===== src/rtl/bus_timer_responder.sv =====
// Memory-mapped countdown timer on the responder side of the CPU data bus.
// Define TIMER_STATUS_EN to add the STATUS register (read + W1C pending) at offset 0xC.
module bus_timer_responder #(
  parameter logic [31:0] BASE_ADDR  = 32'h0000_7F00,
  parameter logic [31:0] PRESET_RST = 32'h0000_0000
) (
  input  logic        clk,
  input  logic        reset,
  input  logic [31:0] m_data_addr,
  input  logic [31:0] m_data_wdata,
  input  logic [3:0]  m_data_byteen,
  output logic [31:0] m_data_rdata,
  output logic        hit,
  output logic        IRQ
);

  typedef enum logic [1:0] {
    IDLE = 2'd0,
    LOAD = 2'd1,
    CNT  = 2'd2,
    INT  = 2'd3
  } state_t;

  localparam logic [1:0] SEL_CTRL    = 2'd0;
  localparam logic [1:0] SEL_PRESET  = 2'd1;
  localparam logic [1:0] SEL_COUNT   = 2'd2;
  localparam logic [1:0] SEL_STATUS  = 2'd3;
  localparam logic [1:0] MODE_RELOAD = 2'b01;

  function automatic logic [31:0] merge_lanes(input logic [31:0] old_v,
                                              input logic [31:0] new_v,
                                              input logic [3:0]  be);
    logic [31:0] res;
    res = old_v;
    for (int i = 0; i < 4; i++) begin
      if (be[i]) res[8*i +: 8] = new_v[8*i +: 8];
      else       res[8*i +: 8] = old_v[8*i +: 8];
    end
    return res;
  endfunction

  state_t      state_r;
  logic [3:0]  ctrl_r;
  logic [31:0] preset_r;
  logic [31:0] count_r;
  logic        pending_r;

  logic        hit_s;
  logic [1:0]  sel_s;
  logic        wr_s;
  logic        wr_ctrl_lo_s;
  logic        wr_preset_s;
  logic        set_pending_s;
  logic        reload_s;
  logic        oneshot_s;
  logic        clr_pending_s;
  logic [31:0] rdata_s;
  logic        unused_s;
`ifdef TIMER_STATUS_EN
  logic [31:0] status_s;
`endif

  assign hit_s    = (m_data_addr[31:4] == BASE_ADDR[31:4]);
  assign sel_s    = m_data_addr[3:2];
  assign unused_s = ^m_data_addr[1:0];

  assign hit = hit_s;
  assign IRQ = pending_r & ctrl_r[3];

`ifdef TIMER_STATUS_EN
  assign status_s = {27'd0, pending_r, IRQ, 1'b0, state_r};
`endif

  // Bus write strobes and FSM event decode
  always_comb begin
    wr_s          = hit_s && (m_data_byteen != 4'b0000);
    wr_ctrl_lo_s  = wr_s && (sel_s == SEL_CTRL) && m_data_byteen[0];
    wr_preset_s   = wr_s && (sel_s == SEL_PRESET);
    set_pending_s = (state_r == CNT) && ctrl_r[0] && (count_r <= 32'd1);
    reload_s      = (state_r == INT) && (ctrl_r[2:1] == MODE_RELOAD);
    oneshot_s     = (state_r == INT) && (ctrl_r[2:1] != MODE_RELOAD);
`ifdef TIMER_STATUS_EN
    clr_pending_s = wr_ctrl_lo_s ||
                    (wr_s && (sel_s == SEL_STATUS) && m_data_byteen[0] && m_data_wdata[4]);
`else
    clr_pending_s = wr_ctrl_lo_s;
`endif
  end

  // Same-cycle read data mux for the M-stage load path
  always_comb begin
    rdata_s = 32'd0;
    if (hit_s) begin
      case (sel_s)
        SEL_CTRL:   rdata_s = {28'd0, ctrl_r};
        SEL_PRESET: rdata_s = preset_r;
        SEL_COUNT:  rdata_s = count_r;
`ifdef TIMER_STATUS_EN
        SEL_STATUS: rdata_s = status_s;
`else
        SEL_STATUS: rdata_s = 32'd0;
`endif
        default:    rdata_s = 32'd0;
      endcase
    end else begin
      rdata_s = 32'd0;
    end
  end

  assign m_data_rdata = rdata_s;

  // Register file, countdown FSM and interrupt pending flag
  always_ff @(posedge clk or negedge reset) begin
    if (!reset) begin
      state_r   <= IDLE;
      ctrl_r    <= 4'h0;
      preset_r  <= PRESET_RST;
      count_r   <= 32'd0;
      pending_r <= 1'b0;
    end else begin
      if (wr_preset_s) begin
        preset_r <= merge_lanes(preset_r, m_data_wdata, m_data_byteen);
      end

      // A CPU write to CTRL lane 0 overrides the one-shot EN clear
      if (wr_ctrl_lo_s) begin
        ctrl_r <= m_data_wdata[3:0];
      end else if (oneshot_s) begin
        ctrl_r[0] <= 1'b0;
      end

      // Setting pending beats any same-cycle software clear
      if (set_pending_s) begin
        pending_r <= 1'b1;
      end else if (reload_s || clr_pending_s) begin
        pending_r <= 1'b0;
      end

      case (state_r)
        IDLE: begin
          if (ctrl_r[0]) state_r <= LOAD;
        end
        LOAD: begin
          count_r <= preset_r;
          state_r <= CNT;
        end
        CNT: begin
          if (!ctrl_r[0]) begin
            state_r <= IDLE;
          end else if (count_r <= 32'd1) begin
            count_r <= 32'd0;
            state_r <= INT;
          end else begin
            count_r <= count_r - 32'd1;
          end
        end
        INT: begin
          if (ctrl_r[2:1] == MODE_RELOAD) state_r <= LOAD;
          else                            state_r <= IDLE;
        end
        default: state_r <= IDLE;
      endcase
    end
  end

endmodule


===== config.mk =====
export PLATFORM = asap7
export DESIGN_NAME = bus_timer_responder
export DESIGN_NICKNAME = d
export VERILOG_FILES = /design/src/rtl/bus_timer_responder.sv
export SDC_FILE = /design/constraint.sdc
export NUM_CORES = 1
export LEC_CHECK = 0
export BUFFER_PORTS_ARGS = -buffer_cell BUFx2_ASAP7_75t_R
export CORE_MARGIN = 1
export CORE_UTILIZATION = 59
export CORNER = BC
export CTS_BUF_LIST = BUFx2_ASAP7_75t_R BUFx4_ASAP7_75t_R BUFx8_ASAP7_75t_R
export CTS_CLUSTER_SIZE = 16
export DETAILED_ROUTE_END_ITERATION = 10
export PLACE_DENSITY_LB_ADDON = 0.2
export SETUP_SLACK_MARGIN = 50.0
export SLEW_MARGIN = 10
export SYNTH_ARGS = -nofsm -noshare
export SYNTH_HDL_FRONTEND = slang
export SYNTH_SLANG_ARGS = --single-unit

===== constraint.sdc =====
# times in ps, capacitances in fF
create_clock -name clk -period 270 [get_ports clk]
set_clock_uncertainty 10 [all_clocks]
set_input_delay 27 -clock clk [delete_from_list [all_inputs] [get_ports clk]]
set_output_delay 27 -clock clk [all_outputs]
set_load 1 [all_outputs]

==> impl_results.html, run 1 <==
<table>
<tr><th>Metric</th><th>Value</th></tr>
<tr><th colspan="2">Outcome</th></tr>
<tr><td>Run status</td><td>finished, final reports clean</td></tr>
<tr><th colspan="2">CTS</th></tr>
<tr><td># H-tree levels</td><td>3</td></tr>
<tr><td>Worst skew pair latency</td><td>48 ps</td></tr>
<tr><td>Clk buf depth</td><td>2</td></tr>
<tr><td>Clock Pin Slew Worst Setup and Hold Paths</td><td>17 ps</td></tr>
<tr><td>CTS tree</td><td>done</td></tr>
<tr><td>CTS root buf</td><td>BUFx4_ASAP7_75t_R</td></tr>
<tr><td>Inserted Clock Buffers</td><td>9</td></tr>
<tr><td>CTS sink cnt</td><td>71</td></tr>
<tr><th colspan="2">Timing</th></tr>
<tr><td>Relative slew slack</td><td>64.9%</td></tr>
<tr><td>Slew at the pin with the worst max-slew slack</td><td>112 ps</td></tr>
<tr><td>Min Tclk post-route</td><td>219 ps</td></tr>
<tr><td>Setup TNS</td><td>0 ps</td></tr>
<tr><td>Share of the clock period used by the worst path after layout</td><td>81.2%</td></tr>
<tr><td>Setup ws final</td><td>~51 ps</td></tr>
<tr><td>RSZ-0062 raised after global routing</td><td>true</td></tr>
<tr><td>Worst hold margin</td><td>5.46 ps</td></tr>
<tr><td>Hold Fails Final Rpt</td><td>0</td></tr>
<tr><td>Max Clk Rate</td><td>between 4000 and 5000 MHz</td></tr>
<tr><td>Final Max Slew Viols</td><td>0</td></tr>
<tr><td>Final Setup Violations</td><td>0</td></tr>
<tr><th colspan="2">Placed design</th></tr>
<tr><td>Placed standard-cell area</td><td>87.3 um2</td></tr>
<tr><td>Placement Setup Slack</td><td>~11 ps</td></tr>
<tr><td>Hpwl dp</td><td>between 1000 and 1500 um</td></tr>
<tr><td>Count of port buffers added during placement</td><td>101</td></tr>
<tr><td>Final weighted congestion of routability-driven global placement</td><td>0.564</td></tr>
<tr><th colspan="2">Pwr</th></tr>
<tr><td>Worst IR Drop VDD</td><td>5.50 mV</td></tr>
<tr><td>Cell leakage power</td><td>64.1 nW</td></tr>
<tr><td>Pwr/cell area</td><td>7190 nW/um2</td></tr>
<tr><td>Overall power</td><td>699 uW</td></tr>
<tr><th colspan="2">Synthesis</th></tr>
<tr><td>Area share of and/or/nand/nor cells after synthesis</td><td>29.9%</td></tr>
<tr><td>Compound-cell area share of the yosys netlist</td><td>between 20% and 30%</td></tr>
<tr><td>Top area cells in the synthesized netlist</td><td>DFFASRHQNx1_ASAP7_75t_R 36%, NAND2x1_ASAP7_75t_R 9.1%, OA21x2_ASAP7_75t_R 7.8%</td></tr>
<tr><td>Seq cells post-synth</td><td>71</td></tr>
<tr><td>Post-Synthesis Cell Area</td><td>74.8 um2</td></tr>
<tr><td>Sequential area share after synthesis</td><td>36.0%</td></tr>
<tr><td>Share of synthesized cell area in full adder, half adder and majority cells</td><td>0%</td></tr>
<tr><td>Post-synth cell types</td><td>32</td></tr>
<tr><td>Post-synthesis cell type with the largest combined area</td><td>DFFASRHQNx1_ASAP7_75t_R</td></tr>
<tr><td>Mean post-synth cell area</td><td>0.134 um2</td></tr>
<tr><td>Synth Warn #</td><td>1</td></tr>
<tr><td>Most used flip-flop cell after synthesis</td><td>DFFASRHQNx1_ASAP7_75t_R</td></tr>
<tr><td>Largest family of logic cells by synthesized area</td><td>simple AND/OR/NAND/NOR gates</td></tr>
<tr><td>Share of the synthesized area in the top cell type</td><td>a little over a third</td></tr>
<tr><td>Xor-xnor portion of the synthesized cell area</td><td>0%</td></tr>
<tr><td>Async set-or-reset flop fraction in the synthesized netlist</td><td>100%</td></tr>
<tr><td>Cell count after synthesis</td><td>559</td></tr>
<tr><th colspan="2">Global routing</th></tr>
<tr><td>Number of global-route vias before repair</td><td>6,318</td></tr>
<tr><td>Layer with the highest usage after global routing</td><td>M3</td></tr>
<tr><td>M4 routing resource usage after global routing</td><td>4.34%</td></tr>
<tr><td>Pin count of the biggest net entering global routing</td><td>72</td></tr>
<tr><td>Congestion Overflow GR</td><td>0</td></tr>
<tr><td>Global-route wire length before repair</td><td>3050 um</td></tr>
<tr><td>M3 track utilization from global routing</td><td>29.0%</td></tr>
<tr><td>M2 Use GR</td><td>28.4%</td></tr>
<tr><td>Total Routing Usage GR</td><td>a little over an eighth</td></tr>
<tr><th colspan="2">Detailed routing</th></tr>
<tr><td>Initial DRC count</td><td>200</td></tr>
<tr><td>Number of remaining DRC errors</td><td>0</td></tr>
<tr><td>Overall via count from detail_route</td><td>6,742</td></tr>
<tr><td>Routed WL per cell</td><td>approximately 2.1 um</td></tr>
<tr><td>Vias per inst</td><td>7.40</td></tr>
<tr><td>Wire length after detailed routing</td><td>1930 um</td></tr>
<tr><td>Remaining number of nets flagged by the antenna check after routing</td><td>0</td></tr>
<tr><td>Drt pass-1 iters</td><td>4</td></tr>
<tr><th colspan="2">Floorplanning</th></tr>
<tr><td>X dimension of the die</td><td>13.3 um</td></tr>
<tr><td>Initial Utilization</td><td>60.4%</td></tr>
<tr><td>Die area</td><td>~180 um2</td></tr>
<tr><td>Top-level port count</td><td>104</td></tr>
<tr><td>Placeable core area</td><td>124 um2</td></tr>
<tr><td>Placement Rows</td><td>41</td></tr>
<tr><td>Die Span Y</td><td>13.3 um</td></tr>
<tr><th colspan="2">Setup path</th></tr>
<tr><td>Required @ worst endpoint</td><td>233 ps</td></tr>
<tr><td>Crit path arrival time</td><td>about 180 ps</td></tr>
<tr><td>Start-to-end type of the worst setup path</td><td>input pin to output pin</td></tr>
<tr><td>Startpoint type of the worst setup path</td><td>input pin</td></tr>
<tr><td>Endpoint class of the critical path</td><td>output pin</td></tr>
<tr><td>Crit path max fanout</td><td>13</td></tr>
<tr><th colspan="2">Layout</th></tr>
<tr><td>Nets@finish</td><td>894</td></tr>
<tr><td>Cell area after layout</td><td>97.2 um2</td></tr>
<tr><td>Area Growth Syn to Fin</td><td>30.1%</td></tr>
<tr><td>Antenna Diode Count</td><td>0</td></tr>
<tr><td>Fraction of layout cells with a size suffix above 1</td><td>47.6%</td></tr>
<tr><td>Most common library cell in the layout ignoring fill and taps</td><td>BUFx2_ASAP7_75t_R</td></tr>
<tr><td>Commonest cells after routing, fill and taps aside</td><td>161 x BUFx2_ASAP7_75t_R, 76 x NAND2x1_ASAP7_75t_R, 71 x DFFASRHQNx1_ASAP7_75t_R, 71 x TIEHIx1_ASAP7_75t_R, 62 x BUFx3_ASAP7_75t_R</td></tr>
<tr><th colspan="2">Flow run</th></tr>
<tr><td>Number of max-capacitance violations reported</td><td>0</td></tr>
<tr><th colspan="2">Min path</th></tr>
<tr><td>Path class of the lowest-slack min-delay path</td><td>input pin to flop</td></tr>
</table>
[registers in the layout, summed over array words and instances, names as in the netlist]
signal     count
pending_r      1
state_r        2
ctrl_r         4
count_r       32
preset_r      32
[cells in the mapped netlist (3+ instances only)]
master                   number
NAND2x1_ASAP7_75t_R          78
DFFASRHQNx1_ASAP7_75t_R      71
OA21x2_ASAP7_75t_R           57
NOR2x1_ASAP7_75t_R           37
OA22x2_ASAP7_75t_R           36
BUFx2_ASAP7_75t_R            35
INVx1_ASAP7_75t_R            31
AND4x1_ASAP7_75t_R           24
AO21x1_ASAP7_75t_R           23
OR3x1_ASAP7_75t_R            23
AND2x2_ASAP7_75t_R           17
AND3x1_ASAP7_75t_R           15
AOI21x1_ASAP7_75t_R          14
BUFx3_ASAP7_75t_R            14
AO32x1_ASAP7_75t_R           13
OR5x1_ASAP7_75t_R            12
OA211x2_ASAP7_75t_R          11
OR4x1_ASAP7_75t_R            11
AND5x1_ASAP7_75t_R            8
NAND3x1_ASAP7_75t_R           5
OAI22x1_ASAP7_75t_R           5
AOI211x1_ASAP7_75t_R          3
OA31x2_ASAP7_75t_R            3
[per-layer routing]
metal	wire, um	vias to the layer above	part of all wire (%)
M1	-	2496	-
M3	1010	587	52
M5	57	2	3.0
M2	588	3591	30
M6	0	0	0
M7	0	-	0
M4	277	66	14
[worst max-delay path: stages]
cell,delay (ps)
BUFx3_ASAP7_75t_R,10
OR4x1_ASAP7_75t_R,26
OR3x2_ASAP7_75t_R,28
OR4x2_ASAP7_75t_R,39
BUFx6f_ASAP7_75t_R,21
NOR2x1_ASAP7_75t_R,10
BUFx2_ASAP7_75t_R,14
[where the power goes]
group          switching [mW]  leakage (nW)  internal [mW]
Clock                   0.145          1.21          0.127
Combinational          0.0468          53.9         0.0518
Sequential           0.000176          9.08          0.329
[final timing paths]
path	start	end	slack, ps	cells after the start
worst max-delay path	m_data_addr[31]	m_data_rdata[18]	51	7
min in group asynchronous	reset	preset_r[15]	7	4
worst min register to register	preset_r[31]	count_r[31]	33	1
max in group asynchronous	reset	preset_r[27]	210	4
worst min-delay path	m_data_wdata[31]	preset_r[31]	5	4
worst max register to register	count_r[3]	count_r[15]	52	7
[cell type report]
cell class,instances,area [um2]
tie cells,71,3.11
multi-input cells,408,43.3
clock inverters,3,0.204
flip-flops and latches,71,26.9
fillers,610,26.5
repair buffers,232,18.5
inverters,31,1.40
clock buffers,13,1.41
well taps,82,2.39
[kinds of logic after synthesis]
group / count (synthesis)
simple gates: 236
other cells: 1
compound gates: 170
flops: 71
buf+inv: 81
[what timing repair did]
| item | 4_1_cts | 5_1_grt |
|---|---|---|
| gates cloned | 3 | 0 |
| resized for setup | 18 | 23 |
| hold buffers | 66 | 0 |
| setup buffers | 15 | 8 |
| hold endpoints to repair | 107 | 0 |
| endpoints found under the setup margin | 65 | 51 |
| pin swaps | 5 | 6 |
[stage by stage]
step,utilization (%),instances
after global placement,70.6,803
after CTS,77.4,903
final,78.6,911
after detailed placement,70.6,803
after global routing,78.6,911
after floorplan,-,629
Power figures use the tool's default switching activity.
==> run 2, diff against run 1 <==
- ABC_AREA: not set -> 1
- clock period: 270 -> 206 ps (I/O delays scaled with it)
==> run 2 against run 1 <==
Global-route usage is 1.4 points higher. Non-clock buffer count rose by 162. Via count increased by 25%. Hold slack lost 9.8 ps. Wire length rose by 52%. The flow now finishes with violations (hold timing, setup timing). Worst setup slack got worse by 62 ps.
==> impl_results.html, run 2 <==
<table>
<tr><th>Metric</th><th>Value</th></tr>
<tr><th colspan="2">CTS</th></tr>
<tr><td>CTS sink cnt</td><td>71</td></tr>
<tr><td># H-tree levels</td><td>3</td></tr>
<tr><td>Inserted Clock Buffers</td><td>9</td></tr>
<tr><td>Clk buf depth</td><td>2</td></tr>
<tr><td>Worst skew pair latency</td><td>50 ps</td></tr>
<tr><td>CTS tree</td><td>done</td></tr>
<tr><td>Clock Pin Slew Worst Setup and Hold Paths</td><td>21 ps</td></tr>
<tr><td>CTS root buf</td><td>BUFx4_ASAP7_75t_R</td></tr>
<tr><th colspan="2">Floorplanning</th></tr>
<tr><td>Die Span Y</td><td>about 14 um</td></tr>
<tr><td>Placeable core area</td><td>136 um2</td></tr>
<tr><td>Initial Utilization</td><td>60.0%</td></tr>
<tr><td>Die area</td><td>190 um2</td></tr>
<tr><td>Top-level port count</td><td>104</td></tr>
<tr><td>Placement Rows</td><td>43</td></tr>
<tr><td>X dimension of the die</td><td>between 10 and 15 um</td></tr>
<tr><th colspan="2">Global routing</th></tr>
<tr><td>Pin count of the biggest net entering global routing</td><td>36</td></tr>
<tr><td>Global-route wire length before repair</td><td>3630 um</td></tr>
<tr><td>Congestion Overflow GR</td><td>0</td></tr>
<tr><td>Total Routing Usage GR</td><td>14.8%</td></tr>
<tr><td>Number of global-route vias before repair</td><td>7,502</td></tr>
<tr><th colspan="2">Synthesis</th></tr>
<tr><td>Cell count after synthesis</td><td>659</td></tr>
<tr><td>Mean post-synth cell area</td><td>0.124 um2</td></tr>
<tr><td>Async set-or-reset flop fraction in the synthesized netlist</td><td>between 90% and 100%</td></tr>
<tr><td>Seq cells post-synth</td><td>between 70 and 80</td></tr>
<tr><td>Post-synthesis cell type with the largest combined area</td><td>DFFASRHQNx1_ASAP7_75t_R</td></tr>
<tr><td>Post-synth cell types</td><td>30</td></tr>
<tr><td>Most used flip-flop cell after synthesis</td><td>DFFASRHQNx1_ASAP7_75t_R</td></tr>
<tr><td>Synth Warn #</td><td>1</td></tr>
<tr><td>Sequential area share after synthesis</td><td>32.9%</td></tr>
<tr><td>Post-Synthesis Cell Area</td><td>81.7 um2</td></tr>
<tr><td>Share of the synthesized area in the top cell type</td><td>between 30% and 40%</td></tr>
<tr><td>Dominant cell by count in the synthesized netlist</td><td>INVx1_ASAP7_75t_R</td></tr>
<tr><td>Top area cells in the synthesized netlist</td><td>DFFASRHQNx1_ASAP7_75t_R 33%, OAI21x1_ASAP7_75t_R 11%, NAND2x1_ASAP7_75t_R 9.6%</td></tr>
<tr><td>List of most frequent post-synthesis cells</td><td>115 x INVx1_ASAP7_75t_R, 90 x NAND2x1_ASAP7_75t_R, 77 x OAI21x1_ASAP7_75t_R</td></tr>
<tr><th colspan="2">Timing</th></tr>
<tr><td>Final Setup Violations</td><td>36</td></tr>
<tr><td>RSZ-0062 raised after global routing</td><td>true</td></tr>
<tr><td>Min Tclk post-route</td><td>~220 ps</td></tr>
<tr><td>Share of the clock period used by the worst path after layout</td><td>106%</td></tr>
<tr><td>Worst hold margin</td><td>-4.34 ps</td></tr>
<tr><td>Hold Fails Final Rpt</td><td>3</td></tr>
<tr><td>Setup TNS</td><td>-153 ps</td></tr>
<tr><td>Slew at the pin with the worst max-slew slack</td><td>86.7 ps</td></tr>
<tr><td>Max Clk Rate</td><td>4600 MHz</td></tr>
<tr><td>Final Max Slew Viols</td><td>0</td></tr>
<tr><td>Relative slew slack</td><td>between 70% and 80%</td></tr>
<tr><td>Setup ws final</td><td>-11.5 ps</td></tr>
<tr><th colspan="2">Detailed routing</th></tr>
<tr><td>Routed WL per cell</td><td>~2.4 um</td></tr>
<tr><td>Vias per inst</td><td>between 7 and 8</td></tr>
<tr><td>Remaining number of nets flagged by the antenna check after routing</td><td>0</td></tr>
<tr><td>Overall via count from detail_route</td><td>around 8,400</td></tr>
<tr><td>Drt pass-1 iters</td><td>4</td></tr>
<tr><td>Wire length after detailed routing</td><td>a little under 3000 um</td></tr>
<tr><td>Number of remaining DRC errors</td><td>0</td></tr>
<tr><td>Initial DRC count</td><td>181</td></tr>
<tr><th colspan="2">Flow run</th></tr>
<tr><td>Number of max-capacitance violations reported</td><td>0</td></tr>
<tr><th colspan="2">Outcome</th></tr>
<tr><td>Failing checks</td><td>hold timing, setup timing</td></tr>
<tr><td>Run status</td><td>finished, violations left</td></tr>
<tr><th colspan="2">Layout</th></tr>
<tr><td>Largest registers</td><td>count_r: 32 flops, preset_r: 32 flops, ctrl_r: 4 flops</td></tr>
<tr><td>Area Growth Syn to Fin</td><td>55.0%</td></tr>
<tr><td>Commonest cells after routing, fill and taps aside</td><td>195 x BUFx3_ASAP7_75t_R, 166 x BUFx2_ASAP7_75t_R, 80 x INVx1_ASAP7_75t_R, 77 x OAI21x1_ASAP7_75t_R</td></tr>
<tr><td>Most common library cell in the layout ignoring fill and taps</td><td>BUFx3_ASAP7_75t_R</td></tr>
<tr><td>Cell area after layout</td><td>roughly 130 um2</td></tr>
<tr><td>Antenna Diode Count</td><td>0</td></tr>
<tr><td>Nets@finish</td><td>1,181</td></tr>
<tr><td>Fraction of layout cells with a size suffix above 1</td><td>56.3%</td></tr>
<tr><td>Fillers</td><td>~340</td></tr>
<tr><th colspan="2">Placed design</th></tr>
<tr><td>Final weighted congestion of routability-driven global placement</td><td>approximately 0.57</td></tr>
<tr><td>Placed standard-cell area</td><td>101 um2</td></tr>
<tr><td>Count of port buffers added during placement</td><td>101</td></tr>
<tr><td>Placement Setup Slack</td><td>-1.93 ps</td></tr>
<tr><td>Hpwl dp</td><td>between 1000 and 1500 um</td></tr>
<tr><th colspan="2">Pwr</th></tr>
<tr><td>Worst IR Drop VDD</td><td>4.59 mV</td></tr>
<tr><td>Cell leakage power</td><td>94.7 nW</td></tr>
<tr><td>Pwr/cell area</td><td>6400 nW/um2</td></tr>
<tr><th colspan="2">Setup path</th></tr>
<tr><td>Crit path max fanout</td><td>5</td></tr>
<tr><td>Required @ worst endpoint</td><td>232 ps</td></tr>
<tr><td>Startpoint type of the worst setup path</td><td>flop</td></tr>
<tr><td>Crit path arrival time</td><td>243 ps</td></tr>
<tr><td>Start-to-end type of the worst setup path</td><td>flop to flop</td></tr>
<tr><td>Endpoint class of the critical path</td><td>flop</td></tr>
<tr><th colspan="2">Min path</th></tr>
<tr><td>Path class of the lowest-slack min-delay path</td><td>input pin to async pin</td></tr>
</table>
[run 2: cell types whose count changed after synthesis, moves of 22 or more]
cell,change
AND2x2_ASAP7_75t_R,+38
AND4x1_ASAP7_75t_R,-22
AO22x1_ASAP7_75t_R,+32
INVx1_ASAP7_75t_R,+84
NOR2x1_ASAP7_75t_R,+26
OA21x2_ASAP7_75t_R,-42
OA22x2_ASAP7_75t_R,-36
OAI21x1_ASAP7_75t_R,+75
OR3x1_ASAP7_75t_R,-22
[run 2: layer usage]
| metal | part of all wire [%] | GRT usage, % | up-vias | wire [um] |
|---|---|---|---|---|
| M1 | - | - | 2928 | - |
| M2 | 26 | 29.1 | 4377 | 756 |
| M3 | 55 | 34.8 | 943 | 1610 |
| M4 | 13 | 3.17 | 172 | 390 |
| M5 | 6.2 | 4.52 | 0 | 183 |
| M6 | 0 | 0 | 0 | 0 |
| M7 | 0 | 0 | - | 0 |
[run 2: per-stage QoR]
step / instances / util [%] / total power [mW]
final: 1202 / 93.1 / 0.810
after global routing: 1202 / 93.1 / 0.825
after CTS: 1154 / 88.1 / 0.782
after detailed placement: 961 / 74.1 / 0.388
after global placement: 961 / 74.1 / 0.387
after floorplan: 729 / - / 0.334
[run 2: where the power goes]
group	switching [mW]	internal, mW	total [mW]
Sequential	0.000000162	0.279	0.279
Clock	0.226	0.145	0.371
Combinational	0.0872	0.0727	0.160
Total	0.313	0.497	0.810
[run 2: layout make-up]
cell class / count / area, um2 / area share (%)
multi-input cells: 444 / 51.6 / 40.7
flip-flops and latches: 71 / 26.9 / 21.3
repair buffers: 394 / 34.8 / 27.4
tie cells: 71 / 3.11 / 2.45
repair inverters: 1 / 0.0729 / 0.0576
clock inverters: 6 / 0.525 / 0.414
inverters: 119 / 6.08 / 4.80
well taps: 86 / 2.51 / 1.98
clock buffers: 10 / 1.09 / 0.863
[run 2: cells by family (layout without fill, tap and decap cells)]
| kind of cell | count (synthesis) | after routing | share of synthesized area [%] |
|---|---|---|---|
| simple gates | 242 | 242 | 28.1 |
| buf+inv | 143 | 530 | 8.96 |
| other cells | 1 | 71 | 0.0535 |
| flops | 71 | 71 | 32.9 |
| xor+xnor | 17 | 17 | 3.34 |
| compound gates | 185 | 185 | 26.6 |
[run 2: critical path, stage by stage, from the launching register on]
cell	delay, ps
DFFASRHQNx1_ASAP7_75t_R	47
BUFx3_ASAP7_75t_R	19
NAND2x2_ASAP7_75t_R	11
NOR2x2_ASAP7_75t_R	18
NAND2x2_ASAP7_75t_R	22
NOR2x2_ASAP7_75t_R	18
NAND2x1_ASAP7_75t_R	13
XOR2x2_ASAP7_75t_R	26
NAND2x1_ASAP7_75t_R	8
AOI21x1_ASAP7_75t_R	10
[run 2: final timing paths]
path                                        from            to  slack (ps)  cells past startpoint
worst min register to register      preset_r[27]   count_r[27]          40                      2
worst max-delay path                  count_r[0]   count_r[22]         -11                      9
worst min-delay path                       reset  preset_r[13]          -4                      4
worst max register to register        count_r[0]   count_r[22]         -11                      9
min in group clk                m_data_byteen[0]   preset_r[0]           1                      5
max in group asynchronous                  reset     pending_r         152                      4
[run 2: what timing repair did]
action,CTS,global route
endpoints found under the setup margin,69,79
pin swaps,56,55
gates cloned,5,0
setup buffers,58,46
hold buffers,114,2
endpoints found under the hold margin,58,9
resized for setup,136,59
